===== config.mk =====
export PLATFORM = asap7
export DESIGN_NAME = seg_display_ctrl
export DESIGN_NICKNAME = d
export VERILOG_FILES = /design/src/rtl/seg_display_ctrl.sv
export SDC_FILE = /design/constraint.sdc
export NUM_CORES = 1
export LEC_CHECK = 0
export ABC_AREA = 1
export BUFFER_PORTS_ARGS = -buffer_cell BUFx2_ASAP7_75t_R
export CORE_MARGIN = 1
export CORE_UTILIZATION = 35
export CORNER = TC
export DETAILED_ROUTE_END_ITERATION = 8
export SYNTH_ARGS = -nofsm -noshare
export SYNTH_HDL_FRONTEND = slang
export SYNTH_SLANG_ARGS = --single-unit
export TNS_END_PERCENT = 50

===== constraint.sdc =====
# times in ps, capacitances in fF
create_clock -name Clk -period 445 [get_ports Clk]
set_input_delay 22.25 -clock Clk [delete_from_list [all_inputs] [get_ports Clk]]
set_output_delay 22.25 -clock Clk [all_outputs]
set_load 1 [all_outputs]

===== src/rtl/seg_display_ctrl.sv =====
// Four-digit multiplexed seven-segment driver: a sequential double-dabble turns the
// 9-bit ALU result into BCD, and a scan counter shows units/tens/hundreds/tag letter.
module seg_display_ctrl #(
  parameter int REFRESH_DIV = 100000
) (
  input  logic       Clk,
  input  logic       reset,
  input  logic [8:0] Out_with_carry,
  input  logic [3:0] Letters,
  output logic [3:0] an,
  output logic [6:0] seg,
  output logic       dp,
  output logic       conv_busy
);

  localparam int PW = (REFRESH_DIV > 1) ? $clog2(REFRESH_DIV) : 1;
  localparam logic [PW-1:0] PS_LAST = PW'(REFRESH_DIV - 1);

  localparam logic [6:0] SEG_BLANK = 7'b1111111;

  typedef enum logic {IDLE, CONV} state_t;

  state_t      state_q;
  logic [8:0]  last_val_q;
  logic [20:0] shift_q;
  logic [20:0] adj_d;
  logic [20:0] shift_d;
  logic [3:0]  iter_q;
  logic [3:0]  hund_q;
  logic [3:0]  tens_q;
  logic [3:0]  units_q;
  logic        conv_busy_q;

  logic [PW-1:0] presc_q;
  logic [1:0]    idx_q;
  logic [3:0]    an_q;
  logic [3:0]    an_d;
  logic [6:0]    seg_q;
  logic [6:0]    seg_d;

  function automatic logic [3:0] bcd_adj(input logic [3:0] n);
    return (n >= 4'd5) ? n + 4'd3 : n;
  endfunction

  function automatic logic [6:0] seg_digit(input logic [3:0] d);
    case (d)
      4'd0:    return 7'b1000000;
      4'd1:    return 7'b1111001;
      4'd2:    return 7'b0100100;
      4'd3:    return 7'b0110000;
      4'd4:    return 7'b0011001;
      4'd5:    return 7'b0010010;
      4'd6:    return 7'b0000010;
      4'd7:    return 7'b1111000;
      4'd8:    return 7'b0000000;
      4'd9:    return 7'b0010000;
      default: return SEG_BLANK;
    endcase
  endfunction

  function automatic logic [6:0] seg_letter(input logic [3:0] l);
    case (l)
      4'hA:    return 7'b0001000;
      4'hB:    return 7'b0000011;
      4'hC:    return 7'b1000110;
      default: return SEG_BLANK;
    endcase
  endfunction

  // One double-dabble step: correct each BCD nibble, then shift the whole register.
  always_comb begin
    adj_d   = {bcd_adj(shift_q[20:17]), bcd_adj(shift_q[16:13]),
               bcd_adj(shift_q[12:9]), shift_q[8:0]};
    shift_d = adj_d << 1;
  end

  always_ff @(posedge Clk or posedge reset) begin
    if (reset) begin
      state_q     <= IDLE;
      last_val_q  <= 9'd0;
      shift_q     <= 21'd0;
      iter_q      <= 4'd0;
      hund_q      <= 4'd0;
      tens_q      <= 4'd0;
      units_q     <= 4'd0;
      conv_busy_q <= 1'b0;
    end else begin
      case (state_q)
        IDLE: begin
          if (Out_with_carry != last_val_q) begin
            shift_q     <= {12'd0, Out_with_carry};
            last_val_q  <= Out_with_carry;
            iter_q      <= 4'd0;
            state_q     <= CONV;
            conv_busy_q <= 1'b1;
          end
        end
        CONV: begin
          shift_q <= shift_d;
          iter_q  <= iter_q + 4'd1;
          if (iter_q == 4'd8) begin
            hund_q      <= shift_d[20:17];
            tens_q      <= shift_d[16:13];
            units_q     <= shift_d[12:9];
            state_q     <= IDLE;
            conv_busy_q <= 1'b0;
          end
        end
        default: state_q <= IDLE;
      endcase
    end
  end

  // Leading zeros are blanked; the letter tag bypasses the converter entirely.
  always_comb begin
    an_d  = ~(4'b0001 << idx_q);
    seg_d = SEG_BLANK;
    case (idx_q)
      2'd0: seg_d = seg_digit(units_q);
      2'd1: seg_d = (hund_q == 4'd0 && tens_q == 4'd0) ? SEG_BLANK : seg_digit(tens_q);
      2'd2: seg_d = (hund_q == 4'd0) ? SEG_BLANK : seg_digit(hund_q);
      default: seg_d = seg_letter(Letters);
    endcase
  end

  always_ff @(posedge Clk or posedge reset) begin
    if (reset) begin
      presc_q <= '0;
      idx_q   <= 2'd0;
      an_q    <= 4'b1111;
      seg_q   <= SEG_BLANK;
    end else begin
      if (presc_q == PS_LAST) begin
        presc_q <= '0;
        idx_q   <= idx_q + 2'd1;
      end else begin
        presc_q <= presc_q + 1'b1;
      end
      an_q  <= an_d;
      seg_q <= seg_d;
    end
  end

  assign an        = an_q;
  assign seg       = seg_q;
  assign dp        = 1'b1;
  assign conv_busy = conv_busy_q;

endmodule


==> results of run 1 <==
## power breakdown
part,total [mW],switching [mW],internal (mW)
combinational,0.438,0.225,0.213
clock,0.152,0.0696,0.0824
sequential,0.345,0.0726,0.273
## layout make-up
class / instances / area share
Clock inverter: 1 / 0.000928
Inverter: 68 / 0.0388
Timing Repair Buffer: 47 / 0.0451
Tap cell: 102 / 0.0378
Multi-Input combinational cell: 330 / 0.432
Clock buffer: 15 / 0.0249
Sequential cell: 78 / 0.376
Tie cell: 79 / 0.0440
## worst max path at each step
stage | to | slack (ps) | depth (start not counted)
after global routing | last_val_q[0]$_DFFE_PP0P_ | 130 | 6
after floorplan | an[0]$_DFF_PP1_ | 107 | 1
after global placement | shift_q[0]$_DFFE_PP0P_ | 146 | 7
final | last_val_q[0]$_DFFE_PP0P_ | 141 | 7
after detailed placement | shift_q[0]$_DFFE_PP0P_ | 144 | 7
after CTS | last_val_q[0]$_DFFE_PP0P_ | 141 | 7
## timing repair
item | in CTS | in global routing
resized for setup | 0 | 0
setup buffers | 0 | 0
hold endpoints to repair | 25 | 0
hold buffers | 17 | 0
## sequential cells by signal, indices dropped and copies added, names as in the netlist
register	cells
last_val_q	9
shift_q	21
seg	7
state_q	1
units_q	4
idx_q	2
tens_q	4
iter_q	4
an	4
presc_q	17
hund_q	4
conv_busy	1
## cells by family (layout without fill, tap and decap cells)
kind of cell           after synthesis  count (layout)
flip-flops                          78              78
buffers and inverters               81             131
AO/OA/AOI/OAI                      120             120
XOR/XNOR                            26              26
AND/OR/NAND/NOR                    184             184
other                                1              79
## synthesized netlist by cell type
cell type,count,share of area
OAI21x1,48,0.083
AOI22x1,2,0.0043
NOR2x1,54,0.070
OR2x2,3,0.0039
AO21x1,48,0.062
OA211x2,1,0.0017
XNOR2x2,2,0.0047
AOI21x1,9,0.015
NOR3x1,2,0.0047
NAND3x1,10,0.024
AND3x1,14,0.018
AND4x1,7,0.011
INVx2,2,0.0017
OR3x1,5,0.0065
INVx3,1,0.0011
AO21x2,1,0.0015
BUFx3,2,0.0026
INVx1,65,0.042
DFFASRHQNx1,78,0.44
OR4x1,1,0.0015
NAND2x1,62,0.080
NAND2x2,2,0.0043
TIEHIx1,1,0.00065
AND2x2,22,0.028
BUFx2,9,0.0097
BUFx6f,2,0.0043
AND2x4,2,0.0043
OA21x2,11,0.017
XOR2x2,24,0.057
## critical path: stages, from the launching register on
cell and delay, ps:
DFFASRHQNx1 66, XOR2x2 37, AND2x4 23, NAND2x2 12, INVx3 8, AOI21x1 80, NAND2x1 38, OAI21x1 15
## per-layer routing
metal / track usage / up-vias / share of wire / routed length, um
M1: - / 1728 / - / -
M7: 0 / - / 0 / 0
M4: 0.0236 / 15 / 0.060 / 64
M6: 0 / 0 / 0 / 0
M3: 0.114 / 103 / 0.50 / 539
M5: 0.00987 / 0 / 0.014 / 15
M2: 0.123 / 2411 / 0.42 / 452
## metrics by stage
| step | worst slack (ps) | instance area (sq um) |
|---|---|---|
| after global placement | 146 | 75.3 |
| after CTS | 141 | 78.6 |
| after detailed placement | 144 | 75.3 |
| final | 141 | 78.6 |
| after global routing | 130 | 78.6 |
| after floorplan | 107 | 71.2 |
==> metrics.cfg, run 1 <==
[drt]
drt_iter0_drc = 45
via_per_inst = 5.91
routed_wl_mm = 1.07
firstDrtPassIters = 4
num_vias = 4257
drtAntennaViolNets = 0
wl_per_cell_um = 1.49
drc = 0

[place]
port_buffers = 26
dp_hpwl_um = 805
place.gp.congestion = 0.576
placedCellCount = 687

[grt]
gr-total-overflow = 0
grt_max_degree = 43
grt_first_pass_wirelength_mm = 1.82
grt_usage = 0.0555
first_global_vias = 4087

[layout]
most-common-layout-cells = 79 x TIEHIx1, 78 x DFFASRHQNx1, 64 x INVx1, 62 x NAND2x1, 54 x NOR2x1
areaGrowthSynthToFinish_pct = 16.0
layout_commonest_cell = TIEHIx1
layout-drive-gt1-share = 0.218
n_antenna_cell = 0
final_util = 0.411
fillers = 966
fin_cells = 720
multiInputGateArea_sq_um = 34.0
ff_latch_area_sq_um = 29.6
finish.net_count = 628

[worst_setup_path]
r2r-start = last_val_q[8]$_DFFE_PP0P_
start_kind = register
rrSetupSlack_ps = 141
rr_worst_depth = 7
cp_data_arrival_time_ps = 347
critPathCaptureType = register
worstPathRequired_ps = 487
crit_type = register to register
cp_max_fo = 18
setup.worst_path.start = last_val_q[8]$_DFFE_PP0P_
r2r_end = last_val_q[0]$_DFFE_PP0P_

[logic_synthesis]
synthesis.area_sq_um = 67.7
yosys_warnings = 1
syn_inst = 490
synth-simple-area-share = 0.256
synth_compound_area_frac = 0.184
synth_fa_ha_area_frac = 0
ys_types = 29
ys_seq_area_frac = 0.437
synth_comb_area_leader = simple AND/OR/NAND/NOR gates
synth_xor_area_frac = 0.0616
ys_ff_latch = 78
syn_avg_cell_area_sq_um = 0.138

[timing]
tns_ps = 0
rsz0062_at_grt = false
tightest_slew_ps = 205
whs_ps = 3.78
min_period_ps = 304
max_freq_mhz = 3280
setup_viol = 0
post-route-period-util = 0.684
drv_slew = 0
relSlewSlack = 0.360
finClkSkew_ps = 4.19
hold_violations = 0

[die]
dieHeight_um = 15.9
row_count = 51
pin_count = 28
start_util = 0.354
die-area_sq_um = 253
core_sq_um = 191
die_w_um = 15.9

[clock_tree]
numCtsBuffers = 9
cts_sinks = 78
path_clk_slew_ps = 23
h-tree-depth = 3
cts.root.buffer_cell = BUFx4
cts.path.max_buffers = 2
cts_tree = built
clk_latency_ps = 64

[worst_hold_path]
hp-class = input pin to register
holdPathEnd = shift_q[0]$_DFFE_PP0P_
hp-start = Out_with_carry[0]
min_delay_path_depth = 4

[pwr]
p_leak_nw = 52.4
p_total_mw = 0.935
irDropWorstVdd_mv = 3.01
powerDensity_nw_per_um2 = 11900

[run]
cap_violations = 0

[status]
run_status = completed

(Power assumes the default switching activity.)
==> inputs of run 2 (changes only) <==
==> constraint.sdc (replaced) <==
# times in ps, capacitances in fF
create_clock -name Clk -period 281 [get_ports Clk]
set_input_delay 14.05 -clock Clk [delete_from_list [all_inputs] [get_ports Clk]]
set_output_delay 14.05 -clock Clk [all_outputs]
set_load 1 [all_outputs]
==> run 2 against run 1 <==
Against the previous run: largest power group unchanged; combinational power increased by 64%; count of clock-buffer cells in the layout unchanged; cell count increased by 2.8%; sequential cell count unchanged; design area increased by 2.0%; global-route usage increased by 0.14 points; register-to-register slack got worse by 130 ps; sequential share of layout area decreased by 0.75 points.
==> metrics.cfg, run 2 (same netlist as run 1, synthesis figures left out) <==
[timing]
relSlewSlack = 0.672  ; +0.312
hold_violations = 0  ; unchanged
setup_viol = 0  ; unchanged
rsz0062_at_grt = false
tns_ps = 0  ; unchanged
min_period_ps = 267  ; -37.3 ps
drv_slew = 0  ; unchanged
post-route-period-util = 0.951  ; +0.267
tightest_slew_ps = 105  ; -99.9 ps
max_freq_mhz = 3740  ; +14%
finClkSkew_ps = 5.10  ; +0.904 ps

[drt]
num_vias = 4346  ; +2.1%
routed_wl_mm = 1.09  ; +2.2%
drtAntennaViolNets = 0  ; unchanged
drc = 0  ; unchanged
firstDrtPassIters = 3  ; -1
via_per_inst = 5.87  ; -0.67%
wl_per_cell_um = 1.48  ; -0.52%
drt_iter0_drc = 129  ; +190%

[clock_tree]
clk_latency_ps = 64  ; about the same
cts_sinks = 78  ; unchanged
h-tree-depth = 3  ; unchanged
cts.path.max_buffers = 2  ; unchanged
cts.root.buffer_cell = BUFx4
path_clk_slew_ps = 24  ; about the same
cts_tree = built
post_cts_resize_count = 0  ; unchanged
numCtsBuffers = 9  ; unchanged

[place]
dp_hpwl_um = 838  ; +4.1%
port_buffers = 26  ; unchanged
place.gp.congestion = 0.554  ; -3.7%

[worst_setup_path]
rr_worst_depth = 7  ; unchanged
cp_data_arrival_time_ps = 314  ; -33 ps
critPathCaptureType = register
crit_family = simple AND/OR/NAND/NOR gates
start_kind = register
r2r-start = presc_q[0]$_DFF_PP0_
crit_type = register to register
slowest_delay_ps = 70  ; -10 ps
cp_slowest_cell = DFFASRHQNx1
path_cells = NOR2x1 -> NAND2x1 -> INVx1 -> NAND2x1 -> NOR2x1 -> AND2x2 -> XOR2x2
r2r_end = presc_q[14]$_DFF_PP0_
rrSetupSlack_ps = 14  ; -127 ps
worstPathRequired_ps = 328  ; -159 ps
cp_max_fo = 5  ; -13
worst-path-buf-inv = 1  ; unchanged

[layout]
n_antenna_cell = 0  ; unchanged
ff_latch_area_sq_um = 29.6  ; unchanged
reg_top3 = shift_q: 21 flops, presc_q: 17 flops, last_val_q: 9 flops
fillers = 987  ; +2.2%
largest_reg_flops = 21  ; unchanged
top_register = shift_q
most-common-layout-cells = 79 x TIEHIx1, 78 x DFFASRHQNx1, 64 x INVx1, 62 x NAND2x1, 54 x NOR2x1
multiInputGateArea_sq_um = 34.0  ; unchanged
finish.net_count = 649  ; +3.3%
layout-drive-gt1-share = 0.243  ; +0.0245
areaGrowthSynthToFinish_pct = 18.4
layout_commonest_cell = TIEHIx1

[die]
core_sq_um = 191  ; unchanged
pin_count = 28  ; unchanged
start_util = 0.354  ; unchanged
die-area_sq_um = 253  ; unchanged
die_w_um = 15.9  ; unchanged
row_count = 51  ; unchanged
dieHeight_um = 15.9  ; unchanged

[grt]
grt_usage = 0.0569  ; +0.00145
first_global_vias = 4144  ; +1.4%
gr-total-overflow = 0  ; unchanged
grt_max_degree = 62  ; +44%
grt_first_pass_wirelength_mm = 1.87  ; +2.8%

[worst_hold_path]
min_delay_path_depth = 5  ; +1
hp-class = input pin to register
hp-start = Out_with_carry[2]
holdPathEnd = shift_q[2]$_DFFE_PP0P_

[pwr]
p_leak_nw = 55.9  ; +6.7%
irDropWorstVdd_mv = 4.33  ; +44%
p_total_mw = 1.46  ; +56%
powerDensity_nw_per_um2 = 18200  ; +53%

[status]
run_status = completed

[run]
cap_violations = 0  ; unchanged

-- run 2: cell types whose count changed in the layout (fill, tap and decap cells not counted) --
| cell | before | now |
|---|---|---|
| INVx3 | 2 | 1 |
| BUFx3 | 3 | 17 |
| BUFx8 | 2 | 0 |
| BUFx2 | 44 | 51 |
| BUFx6f | 1 | 3 |
-- run 2: metal layers --
metal / up-vias / routed length, um / track usage
M2: 2421 / 437 / 0.125
M7: - / 0 / 0
M1: 1769 / - / -
M5: 0 / 18 / 0.0138
M3: 142 / 567 / 0.118
M6: 0 / 0 / 0
M4: 14 / 70 / 0.0206
-- run 2: worst max path at each step --
stage                                         start                 endpoint  slack [ps]  cells past startpoint
after detailed placement  last_val_q[8]$_DFFE_PP0P_        state_q$_DFF_PP0_           7                      8
final                          presc_q[0]$_DFF_PP0_    presc_q[14]$_DFF_PP0_          14                      7
after global routing           presc_q[0]$_DFF_PP0_    presc_q[14]$_DFF_PP0_           3                      7
after CTS                 last_val_q[8]$_DFFE_PP0P_        state_q$_DFF_PP0_           2                      8
after global placement    last_val_q[0]$_DFFE_PP0P_        state_q$_DFF_PP0_           9                      8
after floorplan           last_val_q[0]$_DFFE_PP0P_  shift_q[10]$_DFFE_PP0P_          27                      9
-- run 2: worst reg2reg max path: stages, from the launching register on --
cell	delay (ps)
DFFASRHQNx1	70
NOR2x1	25
NAND2x1	31
INVx1	16
NAND2x1	24
NOR2x1	23
AND2x2	30
XOR2x2	33
-- run 2: report_power, final --
part | internal (mW) | switching, mW | total, mW
Combinational | 0.347 | 0.370 | 0.717
Sequential | 0.432 | 0.103 | 0.535
Clock | 0.101 | 0.105 | 0.206
-- run 2: area by class of cell --
cell class	instances	area share
multi-input cells	330	0.424
flip-flops and latches	78	0.369
repair buffers	68	0.0693
tie cells	79	0.0431
inverters	68	0.0380
well taps	102	0.0371
clock buffers	15	0.0202
-- run 2: timing repair --
item | CTS | global route
endpoints found under the setup margin | 0 | 1
setup buffers | 0 | 5
hold endpoints to repair | 35 | 0
hold buffers | 21 | 0
-- run 2: metrics by stage --
| stage | std cells | cell area (sq um) | utilization | hold WS [ps] | worst slack [ps] |
|---|---|---|---|---|---|
| 6_report | 740 | 80.2 | 0.420 | 4.46 | 13.8 |
| 5_1_grt | 740 | 80.2 | 0.420 | 0.161 | 2.60 |
| 4_1_cts | 735 | 79.6 | 0.417 | 2.33 | 2.16 |
| 3_5_place_dp | 699 | 76.5 | 0.400 | 38.7 | 6.83 |
| 3_3_place_gp | 699 | 76.5 | 0.400 | 38.0 | 9.42 |
| 2_1_floorplan | 568 | 71.2 | - | 21.3 | 26.9 |
==> inputs of run 3 (changes only) <==
--- a/config.mk
+++ b/config.mk
@@ -6,11 +6,12 @@
 export NUM_CORES = 1
 export LEC_CHECK = 0
 export ABC_AREA = 1
-export BUFFER_PORTS_ARGS = -buffer_cell BUFx2_ASAP7_75t_R
+export BUFFER_PORTS_ARGS = -buffer_cell BUFx3_ASAP7_75t_R
 export CORE_MARGIN = 1
 export CORE_UTILIZATION = 35
 export CORNER = TC
 export DETAILED_ROUTE_END_ITERATION = 8
+export PLACE_DENSITY = 0.62
 export SYNTH_ARGS = -nofsm -noshare
 export SYNTH_HDL_FRONTEND = slang
 export SYNTH_SLANG_ARGS = --single-unit
==> run 3 against run 2 <==
Against the previous run: sequential power about the same; via count is 1.8% lower; largest cell class unchanged; sequential share of layout area is 0.29 points lower; clock skew fell by 0.095 ps; critical path type unchanged.
==> metrics.cfg, run 3 (same netlist as run 1, synthesis figures left out) <==
[drt]
firstDrtPassIters = 3  ; unchanged
num_vias = 4269  ; -1.8%
drtAntennaViolNets = 0  ; unchanged
routed_wl_mm = 1.06  ; -2.8%
via_per_inst = 5.75  ; -2.0%
wl_per_cell_um = 1.43  ; -3.1%
drc = 0  ; unchanged
drt_iter0_drc = 72  ; -44%

[grt]
grt_max_degree = 37  ; -40%
gr-total-overflow = 0  ; unchanged
grt_usage = 0.0553  ; -0.00164
grt_first_pass_wirelength_mm = 1.82  ; -3.1%
first_global_vias = 4026  ; -2.8%

[timing]
tightest_slew_ps = 126  ; +21.5 ps
setup_viol = 0  ; unchanged
hold_violations = 0  ; unchanged
drv_slew = 0  ; unchanged
relSlewSlack = 0.605  ; -0.0671
post-route-period-util = 0.941  ; -0.00947
rsz0062_at_grt = false
min_period_ps = 265  ; -2.66 ps
max_freq_mhz = 3780  ; +1.0%
finClkSkew_ps = 5.00  ; -0.0953 ps
tns_ps = 0  ; unchanged

[clock_tree]
cts.path.max_buffers = 2  ; unchanged
cts_sinks = 78  ; unchanged
clk_latency_ps = 65  ; about the same
h-tree-depth = 3  ; unchanged
cts.root.buffer_cell = BUFx4
post_cts_resize_count = 0  ; unchanged
path_clk_slew_ps = 24  ; about the same
numCtsBuffers = 9  ; unchanged
cts_tree = built

[run]
cap_violations = 0  ; unchanged

[place]
port_buffers = 26  ; unchanged
placedCellCount = 699  ; unchanged
place.gp.congestion = 0.553  ; -0.18%
dp_hpwl_um = 807  ; -3.8%

[layout]
n_antenna_cell = 0  ; unchanged
layout_commonest_cell = TIEHIx1
areaGrowthSynthToFinish_pct = 19.3
finish.net_count = 650  ; +0.15%
reg_top3 = shift_q: 21 flops, presc_q: 17 flops, last_val_q: 9 flops
largest_reg_flops = 21  ; unchanged
top_register = shift_q
layout-drive-gt1-share = 0.245  ; +0.00237
most-common-layout-cells = 79 x TIEHIx1, 78 x DFFASRHQNx1, 64 x INVx1, 62 x NAND2x1, 54 x NOR2x1
fin_cells = 742  ; +0.27%

[die]
die-area_sq_um = 253  ; unchanged
die_w_um = 15.9  ; unchanged
row_count = 51  ; unchanged
core_sq_um = 191  ; unchanged
dieHeight_um = 15.9  ; unchanged
start_util = 0.354  ; unchanged
pin_count = 28  ; unchanged

[worst_setup_path]
crit_type = register to register
start_kind = register
critPathCaptureType = register
cp_data_arrival_time_ps = 314  ; about the same
worstPathRequired_ps = 331  ; +3 ps
cp_max_fo = 5  ; unchanged

[pwr]
irDropWorstVdd_mv = 4.39  ; +1.2%
p_leak_nw = 57.1  ; +2.2%
powerDensity_nw_per_um2 = 18300  ; +0.57%

[status]
run_status = completed

[worst_hold_path]
hp-class = input pin to async pin

## run 3: worst paths after layout
check,from,endpoint,slack (ps),cells past startpoint
worst max-delay path,presc_q[0]$_DFF_PP0_,presc_q[14]$_DFF_PP0_,16,7
worst min-delay path,reset,presc_q[11]$_DFF_PP0_,2,4
worst max register to register,presc_q[0]$_DFF_PP0_,presc_q[14]$_DFF_PP0_,16,7
worst min register to register,presc_q[0]$_DFF_PP0_,presc_q[0]$_DFF_PP0_,54,0
max in group asynchronous,reset,iter_q[0]$_DFFE_PP0P_,183,5
min in group Clk,Out_with_carry[3],last_val_q[3]$_DFFE_PP0P_,4,5
## run 3: what timing repair did
action,4_1_cts,5_1_grt
hold endpoints to repair,40,2
setup buffers,0,4
hold buffers,21,2
setup endpoints to repair,0,1
## run 3: worst max-delay path, stage by stage (launching register included)
cell         delay [ps]
DFFASRHQNx1          69
NOR2x1               24
NAND2x1              31
INVx1                16
NAND2x1              24
NOR2x1               23
AND2x2               30
XOR2x2               33
## run 3: metal layers
layer	GRT usage	vias up	routed length, um
M5	0.00987	0	11
M7	0	-	0
M2	0.122	2362	443
M1	-	1772	-
M4	0.0261	13	76
M3	0.112	122	531
M6	0	0	0
## run 3: report_power, final
group	switching, mW	internal (mW)	leakage [nW]
clock	0.110	0.114	2.32
combinational	0.365	0.352	41.9
sequential	0.104	0.432	12.9
## run 3: cell type report
class | count | area (sq um)
clock inverters | 2 | 0.146
clock buffers | 14 | 1.72
fillers | 926 | 110
inverters | 68 | 3.05
multi-input cells | 330 | 34.0
tie cells | 79 | 3.46
repair buffers | 69 | 5.93
well taps | 102 | 2.97
flip-flops and latches | 78 | 29.6
## run 3: per-stage QoR
step / hold WS [ps] / power (mW) / util / worst slack, ps / instance area, sq um
final: 2.45 / 1.48 / 0.423 / 16.5 / 80.8
after global routing: 0.314 / 1.54 / 0.423 / 8.20 / 80.8
after CTS: 0.612 / 1.49 / 0.420 / 0.799 / 80.3
after detailed placement: 40.8 / 1.26 / 0.402 / 7.42 / 76.9
after global placement: 40.2 / 1.25 / 0.402 / 10.5 / 76.9
after floorplan: 21.3 / 1.17 / - / 26.9 / 71.2
